[src/rtl/debug_host.sv]
// debug_host: host-side initiator for the UART debug protocol.
// Sends one '+'-prefixed command frame byte by byte, then parses the "OK"/"NO" reply into a status/data word.
module debug_host #(
  parameter int unsigned TIMEOUT_CYCLES = 1000000
) (
  input  logic        clk,
  input  logic        reset,
  input  logic        req_valid,
  output logic        req_ready,
  input  logic [2:0]  req_cmd,
  input  logic [31:0] req_address,
  input  logic [31:0] req_value,
  output logic        rsp_valid,
  output logic        rsp_ok,
  output logic        rsp_timeout,
  output logic [31:0] rsp_data,
  output logic [7:0]  tx_data,
  output logic        tx_start,
  input  logic        tx_done,
  input  logic [7:0]  rx_data,
  input  logic        rx_done
);
  localparam int unsigned CNT_W = $clog2(TIMEOUT_CYCLES + 1);
  localparam logic [CNT_W-1:0] CNT_LAST = CNT_W'(TIMEOUT_CYCLES - 1);

  localparam logic [2:0] CMD_HL = 3'd0;
  localparam logic [2:0] CMD_RE = 3'd1;
  localparam logic [2:0] CMD_PC = 3'd2;
  localparam logic [2:0] CMD_ST = 3'd3;
  localparam logic [2:0] CMD_MR = 3'd4;
  localparam logic [2:0] CMD_MW = 3'd5;

  typedef enum logic [2:0] {S_IDLE, S_SEND, S_WAIT_TX, S_RECV, S_DONE} state_e;

  function automatic logic [15:0] cmd_chars(input logic [2:0] cmd);
    logic [15:0] c;
    case (cmd)
      CMD_HL:  c = 16'h484C;
      CMD_RE:  c = 16'h5245;
      CMD_PC:  c = 16'h5043;
      CMD_ST:  c = 16'h5354;
      CMD_MR:  c = 16'h4D52;
      CMD_MW:  c = 16'h4D57;
      default: c = 16'h0000;
    endcase
    return c;
  endfunction

  function automatic logic [3:0] frame_len(input logic [2:0] cmd);
    logic [3:0] n;
    case (cmd)
      CMD_MR:  n = 4'd7;
      CMD_MW:  n = 4'd11;
      default: n = 4'd3;
    endcase
    return n;
  endfunction

  function automatic logic [2:0] reply_len(input logic [2:0] cmd);
    logic [2:0] n;
    case (cmd)
      CMD_ST:         n = 3'd3;
      CMD_PC, CMD_MR: n = 3'd6;
      default:        n = 3'd2;
    endcase
    return n;
  endfunction

  // Byte idx of the frame: '+', two command chars, address and value MSB first.
  function automatic logic [7:0] frame_byte(input logic [3:0] idx, input logic [2:0] cmd,
                                            input logic [31:0] addr, input logic [31:0] val);
    logic [15:0] c;
    logic [7:0]  b;
    c = cmd_chars(cmd);
    case (idx)
      4'd0:    b = 8'h2B;
      4'd1:    b = c[15:8];
      4'd2:    b = c[7:0];
      4'd3:    b = addr[31:24];
      4'd4:    b = addr[23:16];
      4'd5:    b = addr[15:8];
      4'd6:    b = addr[7:0];
      4'd7:    b = val[31:24];
      4'd8:    b = val[23:16];
      4'd9:    b = val[15:8];
      4'd10:   b = val[7:0];
      default: b = 8'h00;
    endcase
    return b;
  endfunction

  state_e           state_q, state_d;
  logic [2:0]       cmd_q, cmd_d;
  logic [31:0]      addr_q, addr_d;
  logic [31:0]      value_q, value_d;
  logic [3:0]       idx_q, idx_d;
  logic [2:0]       rx_idx_q, rx_idx_d;
  logic             ok0_q, ok0_d;
  logic [CNT_W-1:0] cnt_q, cnt_d;
  logic [7:0]       tx_data_q, tx_data_d;
  logic             tx_start_q, tx_start_d;
  logic             req_ready_q, req_ready_d;
  logic             rsp_valid_q, rsp_valid_d;
  logic             rsp_ok_q, rsp_ok_d;
  logic             rsp_timeout_q, rsp_timeout_d;
  logic [31:0]      rsp_data_q, rsp_data_d;

  always_ff @(posedge clk) begin
    if (!reset) begin
      state_q       <= S_IDLE;
      cmd_q         <= 3'd0;
      addr_q        <= 32'd0;
      value_q       <= 32'd0;
      idx_q         <= 4'd0;
      rx_idx_q      <= 3'd0;
      ok0_q         <= 1'b0;
      cnt_q         <= '0;
      tx_data_q     <= 8'd0;
      tx_start_q    <= 1'b0;
      req_ready_q   <= 1'b1;
      rsp_valid_q   <= 1'b0;
      rsp_ok_q      <= 1'b0;
      rsp_timeout_q <= 1'b0;
      rsp_data_q    <= 32'd0;
    end else begin
      state_q       <= state_d;
      cmd_q         <= cmd_d;
      addr_q        <= addr_d;
      value_q       <= value_d;
      idx_q         <= idx_d;
      rx_idx_q      <= rx_idx_d;
      ok0_q         <= ok0_d;
      cnt_q         <= cnt_d;
      tx_data_q     <= tx_data_d;
      tx_start_q    <= tx_start_d;
      req_ready_q   <= req_ready_d;
      rsp_valid_q   <= rsp_valid_d;
      rsp_ok_q      <= rsp_ok_d;
      rsp_timeout_q <= rsp_timeout_d;
      rsp_data_q    <= rsp_data_d;
    end
  end

  always_comb begin
    state_d       = state_q;
    cmd_d         = cmd_q;
    addr_d        = addr_q;
    value_d       = value_q;
    idx_d         = idx_q;
    rx_idx_d      = rx_idx_q;
    ok0_d         = ok0_q;
    cnt_d         = cnt_q;
    tx_data_d     = tx_data_q;
    tx_start_d    = 1'b0;
    rsp_valid_d   = 1'b0;
    rsp_ok_d      = rsp_ok_q;
    rsp_timeout_d = rsp_timeout_q;
    rsp_data_d    = rsp_data_q;

    case (state_q)
      S_IDLE: begin
        if (req_valid && req_ready_q) begin
          cmd_d         = req_cmd;
          addr_d        = req_address;
          value_d       = req_value;
          idx_d         = 4'd0;
          rx_idx_d      = 3'd0;
          ok0_d         = 1'b0;
          rsp_ok_d      = 1'b0;
          rsp_timeout_d = 1'b0;
          rsp_data_d    = 32'd0;
          if (req_cmd > CMD_MW) begin
            state_d     = S_DONE;
            rsp_valid_d = 1'b1;
          end else begin
            // The '+' is launched straight from acceptance; later bytes go out one cycle after SEND.
            state_d    = S_SEND;
            tx_start_d = 1'b1;
            tx_data_d  = 8'h2B;
          end
        end
      end
      S_SEND: begin
        state_d = S_WAIT_TX;
        if (!tx_start_q) begin
          tx_start_d = 1'b1;
          tx_data_d  = frame_byte(idx_q, cmd_q, addr_q, value_q);
        end
      end
      S_WAIT_TX: begin
        if (tx_done) begin
          if (idx_q == frame_len(cmd_q) - 4'd1) begin
            state_d = S_RECV;
            cnt_d   = '0;
          end else begin
            idx_d   = idx_q + 4'd1;
            state_d = S_SEND;
          end
        end
      end
      S_RECV: begin
        // A byte arriving on the expiry cycle wins over the timeout.
        if (rx_done) begin
          cnt_d    = '0;
          rx_idx_d = rx_idx_q + 3'd1;
          if (rx_idx_q == 3'd0) begin
            ok0_d = (rx_data == 8'h4F);
          end else if (rx_idx_q == 3'd1) begin
            if (ok0_q && rx_data == 8'h4B) begin
              rsp_ok_d = 1'b1;
              if (reply_len(cmd_q) == 3'd2) begin
                state_d     = S_DONE;
                rsp_valid_d = 1'b1;
              end
            end else begin
              rsp_ok_d    = 1'b0;
              state_d     = S_DONE;
              rsp_valid_d = 1'b1;
            end
          end else begin
            rsp_data_d = {rsp_data_q[23:0], rx_data};
            if (rx_idx_q == reply_len(cmd_q) - 3'd1) begin
              state_d     = S_DONE;
              rsp_valid_d = 1'b1;
            end
          end
        end else if (cnt_q == CNT_LAST) begin
          rsp_timeout_d = 1'b1;
          rsp_ok_d      = 1'b0;
          state_d       = S_DONE;
          rsp_valid_d   = 1'b1;
        end else begin
          cnt_d = cnt_q + CNT_W'(1);
        end
      end
      S_DONE: begin
        state_d = S_IDLE;
      end
      default: begin
        state_d = S_IDLE;
      end
    endcase

    req_ready_d = (state_d == S_IDLE);
  end

  assign req_ready   = req_ready_q;
  assign rsp_valid   = rsp_valid_q;
  assign rsp_ok      = rsp_ok_q;
  assign rsp_timeout = rsp_timeout_q;
  assign rsp_data    = rsp_data_q;
  assign tx_data     = tx_data_q;
  assign tx_start    = tx_start_q;

endmodule

[config.mk]
export PLATFORM = ihp-sg13g2
export DESIGN_NAME = debug_host
export DESIGN_NICKNAME = d
export VERILOG_FILES = /design/src/rtl/debug_host.sv
export SDC_FILE = /design/constraint.sdc
export NUM_CORES = 1
export LEC_CHECK = 0
export ABC_AREA = 1
export BUFFER_PORTS_ARGS = -buffer_cell sg13g2_buf_2
export CAP_MARGIN = 20
export CORE_MARGIN = 24
export CORE_UTILIZATION = 40
export DETAILED_ROUTE_END_ITERATION = 10
export GPL_ROUTABILITY_DRIVEN = 0
export HOLD_SLACK_MARGIN = 0.02
export SYNTH_ARGS = -nofsm -noshare
export SYNTH_HDL_FRONTEND = slang
export SYNTH_SLANG_ARGS = --single-unit
[constraint.sdc]
create_clock -name clk -period 1.84 [get_ports clk]
set_clock_uncertainty 0.1 [all_clocks]
set_input_delay 0 -clock clk [delete_from_list [all_inputs] [get_ports clk]]
set_output_delay 0 -clock clk [all_outputs]
set_load 0.005 [all_outputs]
== Yosys cells after proc, flatten, opt, wreduce, memory -nomap -nowiden ==
Index checks and enable logic that the tools add are counted.

* Bits in writable memories: 0
* Bits in read-only memories: 0
* Input bits: 80
* Register bits after elaboration: 143
* Output and inout bits: 45
* Logic and storage cells: 158
* Memories: 0
* Bits in latches: 0

* $add $sub $neg: 5
* Bitwise logic cells: 0
* Muxes and demuxes: 75
* Shifts and indexed selects: 0
* Multipliers: 0
* Reduce and logical (&&, ||, !) cells: 21
* Eq/ne operators: 41
* Order comparisons: 1
* Divide/modulo/power cells: 0

{| class="wikitable"
|+ Operator list
! kind !! number
|-
| two-way mux 32 bit || 4
|-
| one-hot mux 15 bit (6 select lines) || 1
|-
| one-hot mux 8 bit (11 select lines) || 1
|-
| two-way mux 20 bit || 4
|-
| one-hot mux 32 bit (2 select lines) || 1
|-
| two-way mux 3 bit || 21
|-
| one-hot mux 20 bit (2 select lines) || 1
|-
| two-way mux 8 bit || 3
|-
| inequality test 2 bit, second input constant || 12
|-
| two-way mux 1 bit || 22
|-
| adder 20 x 1 -> 20 bit, second input constant || 1
|-
| == test 20 bit, second input constant || 1
|-
| two-way mux 4 bit || 5
|-
| AND reduction 4 bit || 5
|-
| == test 4 x 3 -> 1 bit, second input constant || 4
|-
| == test 8 x 7 -> 1 bit, second input constant || 2
|-
| one-hot mux 4 bit (2 select lines) || 2
|-
| one-hot mux 8 bit (2 select lines) || 1
|-
| == test 3 x 2 -> 1 bit, second input constant || 5
|-
| == test 4 bit, second input constant || 3
|-
| zero test 3 bit || 4
|-
| inequality test 3 bit, second input constant || 4
|-
| one-hot mux 3 bit (2 select lines) || 2
|-
| one-hot mux 3 bit (4 select lines) || 1
|-
| other kinds (20) || 33
|}

== Longest topological paths before layout ==
Gate-level depths: netlist of run 1.

* Depth after elaboration: 16
* Mapped depth: 14
* Mapped depth without buffers: 14

== Least setup slack after synthesis of run 1 ==
Ideal clock, no wire load.

* Path kind: reg-to-reg
* Start point: reg cmd_q[0]
* End point: reg cnt_q[17]
* Required time: 1.622 ns
* Setup slack: 0.433 ns
* Data arrival time: 1.189 ns
* Cell stages (with the launch flop): 13
* Clock period less this slack: 1.407 ns
* Path buffers: 1
* Setup time: 0.118 ns
* Cells stage by stage: dfrbpq_1 > buf_16 > nor2_2 > nand2_1 > nand2_1 > nand2_1 > nand3_1 > nand2_2 > nand4_1 > nor3_2 > nand3_1 > nand2_1 > nor2_1

* Longest elaborated chain between the ends: 8
* Elaborated cells on any way between the ends: 9
* Classes of those cells: add/sub (1); eq/ne (4); mux (3); reduce/logical (1)

{| class="wikitable"
|+ Ends and longest elaborated chain
! element !! line !! RTL
|-
| start: declaration || 93 || <nowiki>logic [2:0] cmd_q, cmd_d;</nowiki>
|-
| start signal: assignment || 127 || <nowiki>cmd_q <= cmd_d;</nowiki>
|-
| == test 3 bit || 51 || <nowiki>case (cmd)</nowiki>
|-
| one-hot mux 4 bit (2 select lines) (*) || 51 ||
|-
| two-way mux 4 bit (*) || 191 || <nowiki>if (tx_done) begin</nowiki>
|-
| two-way mux 4 bit (*) || 160 || <nowiki>case (state_q)</nowiki>
|-
| subtractor 4 x 1 -> 4 bit (*) || 192 || <nowiki>if (idx_q == frame_len(cmd_q) - 4'd1) begin</nowiki>
|-
| == test 4 bit (*) || 192 ||
|-
| inequality test 2 bit (no source line) (*) || n/a ||
|-
| AND reduction 4 bit (no source line) (*) || n/a ||
|-
| end signal: assignment || 133 || <nowiki>cnt_q <= cnt_d;</nowiki>
|-
| end: declaration || 99 || <nowiki>logic [CNT_W-1:0] cnt_q, cnt_d;</nowiki>
|}

Mark *: on every way between the ends. The rest lies on a longest branch, timed or not. The select of a mux whose other input is x is not followed.
A chain may end at the register's enable or synchronous reset.

== Final worst setup path of run 1 ==
* Start point: reg state_q[0]
* End point: reg cmd_q[0]

* Longest elaborated chain between the ends: 2

{| class="wikitable"
|+ Ends and longest elaborated chain
! element !! line !! RTL
|-
| start: declaration || 92 || <nowiki>state_e state_q, state_d;</nowiki>
|-
| start signal: assignment || 126 || <nowiki>state_q <= state_d;</nowiki>
|-
| zero test 3 bit || 160 ||
|-
| AND reduction 2 bit (no source line) || n/a ||
|}

Every way passes these cells.

==> impl_summary.log, run 1 <==
INFO  metric violations = max-fanout violations
INFO  metric report.final.hold_viol_count = 0
INFO  metric layout-area-overhead-vs-synth = 42.11%
INFO  metric metal3_wirelength = 13.25 mm
INFO  metric floorplan.die_area = 50670 um^2
INFO  metric cts_setup_buffers = 0
INFO  metric floorplan.core_area = a little over 30000 um^2
INFO  metric largest_net_degree_at_the_start_of_global_routing = 17
INFO  metric ioPinCount = 125
INFO  metric tritoncts = built
INFO  metric numCtsBuffers = slightly below 50
INFO  metric final_min_period_over_clock_period = 0.9397
INFO  metric detailroute.via_count = 6752
INFO  metric layout.filler_cells = ~1600
INFO  metric cp_data_required_time = 1.99 ns
INFO  metric mappedNetlistArea = approximately 13000 um^2
INFO  metric design.final.nets = 1323
INFO  metric num_clock_sinks = roughly 140
INFO  metric ys_seq_elements = 143
INFO  metric startpoint_class_of_the_critical_path = flip-flop
INFO  metric aggregate_global_routing_overflow = 0
INFO  metric topRoutingLayerUsed = Metal5
INFO  metric grt_first_pass_wirelength = around 45 mm
INFO  metric first_global_vias = 6836
INFO  metric metal4RoutedLength = 1.340 mm
INFO  metric syn-instance-count = about 800
INFO  metric cts_htree_levels = 5
INFO  metric initial_core_util = 0.4085
INFO  metric io_buffers = 124
INFO  metric setup_total_negative_slack = 0 ns
INFO  metric rsz0062_at_grt = false
INFO  metric post_synth.cell_area_avg = 15.34 um^2
INFO  metric finalSetupViolCount = 0
INFO  metric drv_fanout = 1
INFO  metric antenna_found_initial = 0
INFO  metric insertedDiodeCount = 0
INFO  metric clkTransAtPathRegs = 0.03 ns
INFO  metric timing_max_transition_violations_final = 0
INFO  metric global_route.usage.total = 0.07744
INFO  metric finalWirelength = around 29 mm
INFO  metric power_density_over_cell_area = 509.7 nW/um^2
INFO  metric tightestPinTransition = 0.4067 ns
INFO  metric share_of_the_yosys_chip_area_belonging_to_registers = 0.5584
INFO  metric vdd.ir_drop.worst = 7.475 mV
INFO  metric floorplan.tapcells = 0
INFO  metric maxCapViolations = 0
INFO  metric run_status = complete, but fails checks
INFO  metric via_per_inst = 5.376
INFO  metric worst-setup-path-type = reg2reg
INFO  metric synth.lib_cells_used.distinct = 30
INFO  metric post-route-drc-count = 0
INFO  metric clkLatencyLatePin = approximately 0.37 ns
INFO  metric dieWidth = approximately 230 um
INFO  metric total_power = a little over 9 mW
INFO  metric dpl.hpwl = approximately 22 mm
INFO  metric synth.area.top_cells = dfrbpq_1 56%, a21oi_1 7.1%, nor2_1 6.3%
INFO  metric final_period_minus_worst_setup_slack = 1.729 ns
INFO  metric wl_per_cell = 23.47 um
INFO  metric worstPathArrival = 1.88 ns
INFO  metric fmaxAchievable = 0.5783 GHz
INFO  metric max-clock-path-buffers = 3
INFO  metric layout-drive-gt1-share = 0.1537
INFO  metric hold_path_class = in2reg
INFO  metric yosys_warnings = 1
INFO  metric floorplan.rows = 46
INFO  metric timing.max_slew.rel_slack = 0.8378
INFO  metric die_h = roughly 230 um
INFO  metric finalHoldWorstSlack = around 0.035 ns
INFO  metric drt_iter0_markers = 362
INFO  metric biggest_fanout_along_the_worst_timing_path = 8
INFO  metric leakage = 932.2 nW
INFO  metric synth_top_area_share = 0.5584
INFO  metric ant_nets = 0
INFO  metric post-synth-top-area-cell = dfrbpq_1
INFO  metric root_buffer = buf_8
INFO  metric detail_route.first_pass.iterations = 4
INFO  metric wirelength_metal2 = 14.88 mm
INFO  metric end_kind = flip-flop
INFO  metric commonest_non_fill_non_tap_cells_in_the_layout = 143 x dfrbpq_1, 143 x tiehi, 139 x inv_1, 127 x buf_2, 109 x nor2_1
## worst max-delay path, cell delays in order, from the launching register on
cell and delay (ns):
dfrbpq_1 0.20, nor3_1 0.09, nor2b_1 0.20, buf_2 0.17
buf_1 0.15, buf_1 0.17, o21ai_1 0.08, a21oi_1 0.07
dlygate4sd3_1 0.37
## layout make-up
type,instances,area [um^2],area share
Multi-Input combinational cell,505,4483,0.2515
Sequential cell,143,7005,0.3929
Timing Repair Buffer,273,3010,0.1688
Clock buffer,49,1504,0.08436
Inverter,128,707.6,0.03969
Clock inverter,15,81.65,0.004579
Tie cell,143,1038,0.05821
## kinds of logic after synthesis
group                  after synthesis  synth area share
AND/OR/NAND/NOR                    270            0.1756
buffers and inverters              169           0.08374
AO/OA/AOI/OAI                      234            0.1805
other                                1         0.0005785
flip-flops                         143            0.5584
XOR/XNOR                             1          0.001157
## worst paths after layout
check	from	to	slack (ns)	cells past startpoint
worst max-delay path	state_q[0]$_SDFF_PN0_	cmd_q[0]$_SDFFE_PN0P_	0.11	8
worst min-delay path	req_valid	state_q[2]$_SDFF_PN0_	0.03	6
worst max register to register	state_q[0]$_SDFF_PN0_	cmd_q[0]$_SDFFE_PN0P_	0.11	8
worst min register to register	value_q[8]$_SDFFE_PN0P_	value_q[8]$_SDFFE_PN0P_	0.19	2
## cells in the mapped netlist
cell type and n:
o21ai_1 80, nand3_1 28, a21oi_2 1, a21o_1 1, nand4_1 9, nor2_2 6
nor4_1 6, nor2b_2 1, xnor2_1 1, and2_1 2, nand3b_1 3, nor2b_1 6
and3_1 1, nor2_1 109, a221oi_1 10, tiehi 1, nand2b_1 2, buf_16 1
nor3_2 1, nor3_1 26, a21oi_1 98, nand2_1 66, inv_2 3, nand2_2 4
inv_4 1, a22oi_1 44, buf_1 39, dfrbpq_1 143, inv_1 124, buf_4 1
## registers in the layout, summed over array words and instances, names as in the netlist
| name | count |
|---|---|
| addr_q | 32 |
| rsp_data | 32 |
| value_q | 32 |
| cnt_q | 20 |
| tx_data | 8 |
| idx_q | 4 |
| cmd_q | 3 |
| rx_idx_q | 3 |
| state_q | 3 |
| ok0_q | 1 |
| req_ready | 1 |
| rsp_ok | 1 |
| rsp_timeout | 1 |
| rsp_valid | 1 |
| tx_start | 1 |
## repair_timing
item / CTS / global route
hold buffers: 88 / 0
resized for setup: 0 / 1
hold endpoints to repair: 97 / 0
endpoints found under the setup margin: 0 / 1
## report_power, final
part / switching, mW / internal [mW]
sequential: 0.0884 / 4.52
clock: 1.14 / 2.60
combinational: 0.424 / 0.317
total: 1.65 / 7.44
## metal layers
layer / up-vias / global-route usage
Metal5: - / 0
Metal4: 6 / 0.004386
Metal3: 175 / 0.1251
Metal2: 3010 / 0.1871
Metal1: 3561 / -
## through the flow
stage	utilization	cells	cell area (um^2)	setup slack, ns
3_5_place_dp	0.4820	1104	14810	0.2194
4_1_cts	0.5805	1256	17830	0.06335
2_1_floorplan	-	960	13580	0.4325
6_report	0.5805	1256	17830	0.1109
5_1_grt	0.5805	1256	17830	0.002221
3_3_place_gp	0.4818	1103	14800	0.2834
Power figures use the tool's default switching activity.
==> inputs of run 2 (changes only) <==
==> constraint.sdc (replaced) <==
create_clock -name clk -period 1.5 [get_ports clk]
set_clock_uncertainty 0.1 [all_clocks]
set_input_delay 0 -clock clk [delete_from_list [all_inputs] [get_ports clk]]
set_output_delay 0 -clock clk [all_outputs]
set_load 0.005 [all_outputs]
==> impl_summary.log, run 2 (synthesis gave the netlist of run 1 again) <==
INFO  metric layout.cells.most_common = tiehi
INFO  metric dpl.hpwl = 22.53 mm (was 22.01 mm)
INFO  metric design.final.nets = 1352 (was 1323)
INFO  metric numCtsBuffers = 49 (unchanged)
INFO  metric biggest_fanout_along_the_worst_timing_path = 5 (was 8)
INFO  metric insertedDiodeCount = 0 (unchanged)
INFO  metric startpoint_class_of_the_critical_path = flip-flop (unchanged)
INFO  metric power.internal = 9.151 mW (was 7.435 mW)
INFO  metric rsz0062_at_grt = true (was false)
INFO  metric root_buffer = buf_8 (unchanged)
INFO  metric tightestPinTransition = 0.3607 ns (was 0.4067 ns)
INFO  metric timing.max_slew.rel_slack = 0.8562 (was 0.8378)
INFO  metric worst-setup-path-type = reg2reg (unchanged)
INFO  metric drv_fanout = 1 (unchanged)
INFO  metric clockPowerShare = 0.409 (was 0.411)
INFO  metric multiInputGateArea = 4567 um^2 (was 4483 um^2)
INFO  metric floorplan.rows = 46 (unchanged)
INFO  metric hold_path_class = in2reg (unchanged)
INFO  metric power.share.combinational = 0.085 (was 0.082)
INFO  metric wl_per_cell = 23.08 um (was 23.47 um)
INFO  metric largest_net_degree_at_the_start_of_global_routing = 17 (unchanged)
INFO  metric die_h = 225.1 um (unchanged)
INFO  metric layout-drive-gt1-share = 0.1914 (was 0.1537)
INFO  metric wirelength_metal2 = 14.98 mm (was 14.88 mm)
INFO  metric critical_path.slowest_cell = dfrbpq_1 (was dlygate4sd3_1)
INFO  metric io_buffers = 124 (unchanged)
INFO  metric post-route-worst-setup-slack = 0.05240 ns (was 0.1109 ns)
INFO  metric report.final.hold_viol_count = 0 (unchanged)
INFO  metric dieWidth = 225.1 um (unchanged)
INFO  metric detailroute.via_count = 6797 (was 6752)
INFO  metric finalHoldWorstSlack = 0.07695 ns (was 0.03466 ns)
INFO  metric final_cell_area = 18190 um^2 (was 17830 um^2)
INFO  metric floorplan.tapcells = 0 (unchanged)
INFO  metric via_per_inst = 5.289 (was 5.376)
INFO  metric post-route-drc-count = 0 (unchanged)
INFO  metric antenna_found_initial = 0 (unchanged)
INFO  metric postLayoutCoreUtil = 0.5923 (was 0.5805)
INFO  metric cp_data_required_time = 1.65 ns (was 1.99 ns)
INFO  metric first_global_vias = 6993 (was 6836)
INFO  metric detailed_place.area = 15070 um^2 (was 14810 um^2)
INFO  metric critical_path.cell_chain = inv_1, nor2_2, inv_1, nor2_2, inv_1, nor2_2, nor2_1, nor2b_2, nand4_1, nor3_2, buf_8, inv_4, nor2_2, nor2_2, nor2_1 (was nor3_1, nor2b_1, buf_2, buf_1, buf_1, o21ai_1, a21oi_1, dlygate4sd3_1)
INFO  metric maxCapViolations = 0 (unchanged)
INFO  metric violations = max-fanout violations (unchanged)
INFO  metric drt_iter0_markers = 365 (was 362)
INFO  metric post-place-cells = 1131 (was 1104)
INFO  metric ioPinCount = 125 (unchanged)
INFO  metric ant_nets = 0 (unchanged)
INFO  metric layout-area-overhead-vs-synth = 44.99% (was 42.11%)
INFO  metric worstPathArrival = 1.60 ns (was 1.88 ns)
INFO  metric floorplan.core_area = 30710 um^2 (unchanged)
INFO  metric commonest_non_fill_non_tap_cells_in_the_layout = 143 x tiehi, 140 x buf_2, 139 x dfrbpq_1, 131 x inv_1, 103 x nor2_1 (was 143 x dfrbpq_1, 143 x tiehi, 139 x inv_1, 127 x buf_2, 109 x nor2_1)
INFO  metric area.sequential = 7013 um^2 (was 7005 um^2)
INFO  metric power.sequential.fraction = 0.506 (was 0.507)
INFO  metric power_density_over_cell_area = 615.2 nW/um^2 (was 509.7 nW/um^2)
INFO  metric vdd.ir_drop.worst = 11.79 mV (was 7.475 mV)
INFO  metric end_kind = flip-flop (unchanged)
INFO  metric metal4RoutedLength = 1.173 mm (was 1.340 mm)
INFO  metric leakage = 912.9 nW (was 932.2 nW)
INFO  metric finalSetupViolCount = 0 (unchanged)
INFO  metric final_period_minus_worst_setup_slack = 1.448 ns (was 1.729 ns)
INFO  metric timing_max_transition_violations_final = 0 (unchanged)
INFO  metric final_min_period_over_clock_period = 0.9651 (was 0.9397)
INFO  metric critical_path.n_buffers_inverters = 5 (was 4)
INFO  metric net-switching-power = 2.039 mW (was 1.651 mW)
INFO  metric max-clock-path-buffers = 3 (unchanged)
INFO  metric num_clock_sinks = 143 (unchanged)
INFO  metric finalWirelength = 29.66 mm (was 29.48 mm)
INFO  metric run_status = complete, but fails checks (unchanged)
INFO  metric aggregate_global_routing_overflow = 0 (unchanged)
INFO  metric tritoncts = built (unchanged)
INFO  metric critical-path-top-delay-family = simple AND/OR/NAND/NOR gates (was buffers and inverters)
INFO  metric fmaxAchievable = 0.6908 GHz (was 0.5783 GHz)
INFO  metric initial_core_util = 0.4085 (unchanged)
INFO  metric metal3_wirelength = 13.42 mm (was 13.25 mm)
INFO  metric cpMostUsedCell = nor2_2 (was buf_1)
INFO  metric clkTransAtPathRegs = 0.03 ns (about the same)
INFO  metric detail_route.first_pass.iterations = 4 (unchanged)
INFO  metric floorplan.die_area = 50670 um^2 (unchanged)
INFO  metric grt_first_pass_wirelength = 45.87 mm (was 45.21 mm)
INFO  metric power_switching_share = 0.1822 (was 0.1817)
INFO  metric layout.filler_cells = 1611 (was 1613)
INFO  metric clkLatencyLatePin = 0.37 ns (about the same)
INFO  metric dp_slack = -0.001252 ns (was 0.2194 ns)
INFO  metric global_route.usage.total = 0.07789 (was 0.07744)
INFO  metric cts_htree_levels = 5 (unchanged)
INFO  metric final_cell_count_no_fill = 1285 (was 1256)
INFO  metric cpPeakStageDelay = 0.18 ns (was 0.37 ns)
## run 2: changes by cell type in the layout (fill, tap and decap cells not counted), moves of 4 or more
cell,change
buf_1,+15
buf_2,+13
buf_4,+7
dfrbpq_1,-4
dfrbpq_2,+4
dlygate4sd3_1,-9
inv_1,-8
inv_2,+7
nand2_1,-5
nand2_2,+5
nor2_1,-6
nor2_2,+6
## run 2: per-stage QoR
step / power [mW] / setup TNS (ns)
CTS: 11.21 / 0
floorplan: 6.133 / 0
finish: 11.19 / 0
global placement: 6.481 / 0
detailed placement: 6.489 / -0.001252
global route: 11.57 / -0.3965
## run 2: layout make-up
class | count | area share
Clock inverter | 15 | 0.004488
Inverter | 128 | 0.03990
Clock buffer | 49 | 0.08269
Tie cell | 143 | 0.05705
Timing Repair Buffer | 302 | 0.1793
Multi-Input combinational cell | 505 | 0.2510
Sequential cell | 143 | 0.3855
## run 2: power groups by stage
stage | clock, mW | sequential [mW] | combinational, mW
finish | 4.58 | 5.66 | 0.956
global route | 4.82 | 5.68 | 1.07
CTS | 4.63 | 5.66 | 0.924
detailed placement | 0 | 5.70 | 0.789
global placement | 0 | 5.70 | 0.782
floorplan | 0 | 5.65 | 0.484
## run 2: what timing repair did
item | in CTS | in global routing
endpoints found under the setup margin | 1 | 69
cloned | 0 | 0
hold buffers | 79 | 0
setup buffers | 0 | 12
gates resized for setup | 1 | 41
hold endpoints to repair | 95 | 0
pin swaps | 0 | 17
## run 2: tightest hold or removal path: stages
cell	delay, ns
dlygate4sd3_1	0.36
buf_2	0.07
inv_1	0.03
a21oi_1	0.05
## run 2: final timing paths
check	slack, ns	to	start	cells after the start
worst max-delay path	0.05	cnt_q[17]$_SDFFE_PN0P_	state_q[1]$_SDFF_PN0_	15
worst min-delay path	0.08	value_q[27]$_SDFFE_PN0P_	req_value[27]	4
worst min register to register	0.19	value_q[8]$_SDFFE_PN0P_	value_q[8]$_SDFFE_PN0P_	2
worst max register to register	0.05	cnt_q[17]$_SDFFE_PN0P_	state_q[1]$_SDFF_PN0_	15
## run 2: metal layers
metal / global-route usage / vias to the layer above / part of all wire
Metal1: - / 3627 / -
Metal5: 0 / - / 0.0028
Metal2: 0.1913 / 3032 / 0.51
Metal4: 0.001720 / 5 / 0.040
Metal3: 0.1255 / 133 / 0.45
==> inputs of run 3 (changes only) <==
==> constraint.sdc (replaced) <==
create_clock -name clk -period 1.5 [get_ports clk]
set_clock_uncertainty 0.1 [all_clocks]
set_input_delay 0 -clock clk [delete_from_list [all_inputs] [get_ports clk]]
set_output_delay 0 -clock clk [all_outputs]
set_load 0.1 [all_outputs]
==> impl_summary.log, run 3 (synthesis gave the netlist of run 1 again) <==
INFO  metric total_power = 11.31 mW (was 11.19 mW)
INFO  metric floorplan.core_area = 30710 um^2 (unchanged)
INFO  metric die_h = 225.1 um (unchanged)
INFO  metric busiest_layer = Metal2 (unchanged)
INFO  metric num_clock_sinks = 143 (unchanged)
INFO  metric report.final.hold_viol_count = 0 (unchanged)
INFO  metric timing.max_slew.rel_slack = 0.8635 (was 0.8562)
INFO  metric final_min_period_over_clock_period = 1.009 (was 0.9651)
INFO  metric fmaxAchievable = 0.6607 GHz (was 0.6908 GHz)
INFO  metric cp_data_required_time = 1.65 ns (about the same)
INFO  metric leakage = 911.5 nW (was 912.9 nW)
INFO  metric ant_nets = 0 (unchanged)
INFO  metric cts_htree_levels = 5 (unchanged)
INFO  metric timing_max_transition_violations_final = 0 (unchanged)
INFO  metric initial_core_util = 0.4085 (unchanged)
INFO  metric vdd.ir_drop.worst = 19.91 mV (was 11.79 mV)
INFO  metric final_period_minus_worst_setup_slack = 1.514 ns (was 1.448 ns)
INFO  metric rsz0062_at_grt = true (unchanged)
INFO  metric end_kind = flip-flop (unchanged)
INFO  metric layout.cells.most_common = tiehi (unchanged)
INFO  metric finalWirelength = 30.67 mm (was 29.66 mm)
INFO  metric power_density_over_cell_area = 621.3 nW/um^2 (was 615.2 nW/um^2)
INFO  metric startpoint_class_of_the_critical_path = flip-flop (unchanged)
INFO  metric layout-drive-gt1-share = 0.1856 (was 0.1914)
INFO  metric ioPinCount = 125 (unchanged)
INFO  metric drt_iter0_markers = 312 (was 365)
INFO  metric io_buffers = 124 (unchanged)
INFO  metric design.final.nets = 1355 (was 1352)
INFO  metric max-clock-path-buffers = 3 (unchanged)
INFO  metric tightestPinTransition = 0.3423 ns (was 0.3607 ns)
INFO  metric run_status = complete, but fails checks (unchanged)
INFO  metric metal3_usage = 0.1290 (was 0.1255)
INFO  metric post-route-drc-count = 0 (unchanged)
INFO  metric violations = max-fanout violations, negative setup slack (was max-fanout violations)
INFO  metric final_cell_count_no_fill = 1288 (was 1285)
INFO  metric crit-reg2reg-capture = cnt_q[17]$_SDFFE_PN0P_ (unchanged)
INFO  metric root_buffer = buf_8 (unchanged)
INFO  metric floorplan.tapcells = 0 (unchanged)
INFO  metric biggest_fanout_along_the_worst_timing_path = 5 (unchanged)
INFO  metric clkLatencyLatePin = 0.37 ns (about the same)
INFO  metric detail_route.first_pass.iterations = 5 (was 4)
INFO  metric post-route-worst-setup-slack = -0.01359 ns (was 0.05240 ns)
INFO  metric dp_slack = 0.01167 ns (was -0.001252 ns)
INFO  metric min-delay-start = req_valid (was req_value[27])
INFO  metric numCtsBuffers = 49 (unchanged)
INFO  metric worstPathArrival = 1.66 ns (was 1.60 ns)
INFO  metric antenna_found_initial = 0 (unchanged)
INFO  metric post-place-cells = 1126 (was 1131)
INFO  metric timing.reg2reg.setup_slack = -0.01 ns (was 0.05 ns)
INFO  metric r2r_start = cmd_q[2]$_SDFFE_PN0P_ (was state_q[1]$_SDFF_PN0_)
INFO  metric final_cell_area = 18200 um^2 (was 18190 um^2)
INFO  metric finalSetupViolCount = 1 (was 0)
INFO  metric postLayoutCoreUtil = 0.5927 (was 0.5923)
INFO  metric layout-area-overhead-vs-synth = 45.09% (was 44.99%)
INFO  metric clkTransAtPathRegs = 0.03 ns (about the same)
INFO  metric grt_first_pass_wirelength = 46.79 mm (was 45.87 mm)
INFO  metric largest_net_degree_at_the_start_of_global_routing = 17 (unchanged)
INFO  metric via_per_inst = 5.297 (was 5.289)
INFO  metric dpl.hpwl = 22.75 mm (was 22.53 mm)
INFO  metric commonest_non_fill_non_tap_cells_in_the_layout = 143 x tiehi, 137 x dfrbpq_1, 134 x inv_1, 134 x buf_2, 104 x nor2_1 (was 143 x tiehi, 140 x buf_2, 139 x dfrbpq_1, 131 x inv_1, 103 x nor2_1)
INFO  metric dieWidth = 225.1 um (unchanged)
INFO  metric hold_path_class = in2reg (unchanged)
INFO  metric min_path_cells = 6 (was 4)
INFO  metric worst-setup-path-type = reg2reg (unchanged)
INFO  metric tritoncts = built (unchanged)
INFO  metric worst_hold_path.endpoint = state_q[2]$_SDFF_PN0_ (was value_q[27]$_SDFFE_PN0P_)
INFO  metric r2r.worst_path.cells = 11 (was 15)
INFO  metric wl_per_cell = 23.81 um (was 23.08 um)
INFO  metric grtUsagemetal4 = 0.003526 (was 0.001720)
INFO  metric global_route.usage.total = 0.07984 (was 0.07789)
INFO  metric detailed_place.area = 15040 um^2 (was 15070 um^2)
INFO  metric first_global_vias = 7042 (was 6993)
INFO  metric insertedDiodeCount = 0 (unchanged)
INFO  metric floorplan.die_area = 50670 um^2 (unchanged)
INFO  metric use_metal2 = 0.1939 (was 0.1913)
INFO  metric drv_fanout = 1 (unchanged)
INFO  metric detailroute.via_count = 6822 (was 6797)
INFO  metric floorplan.rows = 46 (unchanged)
INFO  metric aggregate_global_routing_overflow = 0 (unchanged)
INFO  metric maxCapViolations = 0 (unchanged)
[run 3: power breakdown]
group / switching (mW) / internal [mW]
Clock: 1.41 / 3.19
Sequential: 0.114 / 5.55
Combinational: 0.639 / 0.406
[run 3: final cells by class]
type	instances	area, um^2
Fill cell	1613	12510
Sequential cell	143	7016
Multi-Input combinational cell	505	4580
Timing Repair Buffer	305	3268
Clock buffer	49	1504
Tie cell	143	1038
Inverter	128	716.7
Clock inverter	15	81.65
[run 3: worst max-delay path by stage]
stage	startpoint	end	slack, ns	cells past startpoint
finish	cmd_q[2]$_SDFFE_PN0P_	cnt_q[17]$_SDFFE_PN0P_	-0.01	11
global route	cmd_q[0]$_SDFFE_PN0P_	cnt_q[17]$_SDFFE_PN0P_	-0.13	13
CTS	cnt_q[2]$_SDFFE_PN0P_	cnt_q[17]$_SDFFE_PN0P_	0.0006	10
detailed placement	cnt_q[2]$_SDFFE_PN0P_	cnt_q[17]$_SDFFE_PN0P_	0.01	10
global placement	cmd_q[0]$_SDFFE_PN0P_	cnt_q[17]$_SDFFE_PN0P_	0.09	10
floorplan	cmd_q[0]$_SDFFE_PN0P_	cnt_q[17]$_SDFFE_PN0P_	0.09	12
[run 3: worst max-delay path, cell delays in order (launching register included)]
cell,delay [ns]
dfrbpq_1,0.22
nand3_1,0.13
xnor2_1,0.09
nand3_1,0.12
nand2_2,0.08
nand4_1,0.17
nor3_2,0.17
buf_2,0.13
inv_2,0.03
nor2_2,0.06
nor2_1,0.04
nor2_1,0.05
[run 3: routing by layer]
metal	routed length, um	vias up	part of all wire
Metal1	-	3630	-
Metal2	15700	3021	0.51
Metal3	13720	171	0.45
Metal4	1251	0	0.041
Metal5	0	-	0
[run 3: what timing repair did]
| action | 4_1_cts | 5_1_grt |
|---|---|---|
| resized for setup | 1 | 37 |
| hold buffers | 78 | 0 |
| pin swaps | 0 | 18 |
| endpoints found under the setup margin | 1 | 32 |
| setup buffers | 0 | 20 |
| endpoints found under the hold margin | 95 | 0 |
[run 3: per-stage QoR]
stage               setup TNS, ns  hold WS, ns
floorplan                       0   -0.0006637
global placement                0      0.06406
detailed placement              0      0.06927
CTS                             0      0.05075
global route               -1.221      0.06713
finish                   -0.01359      0.04565
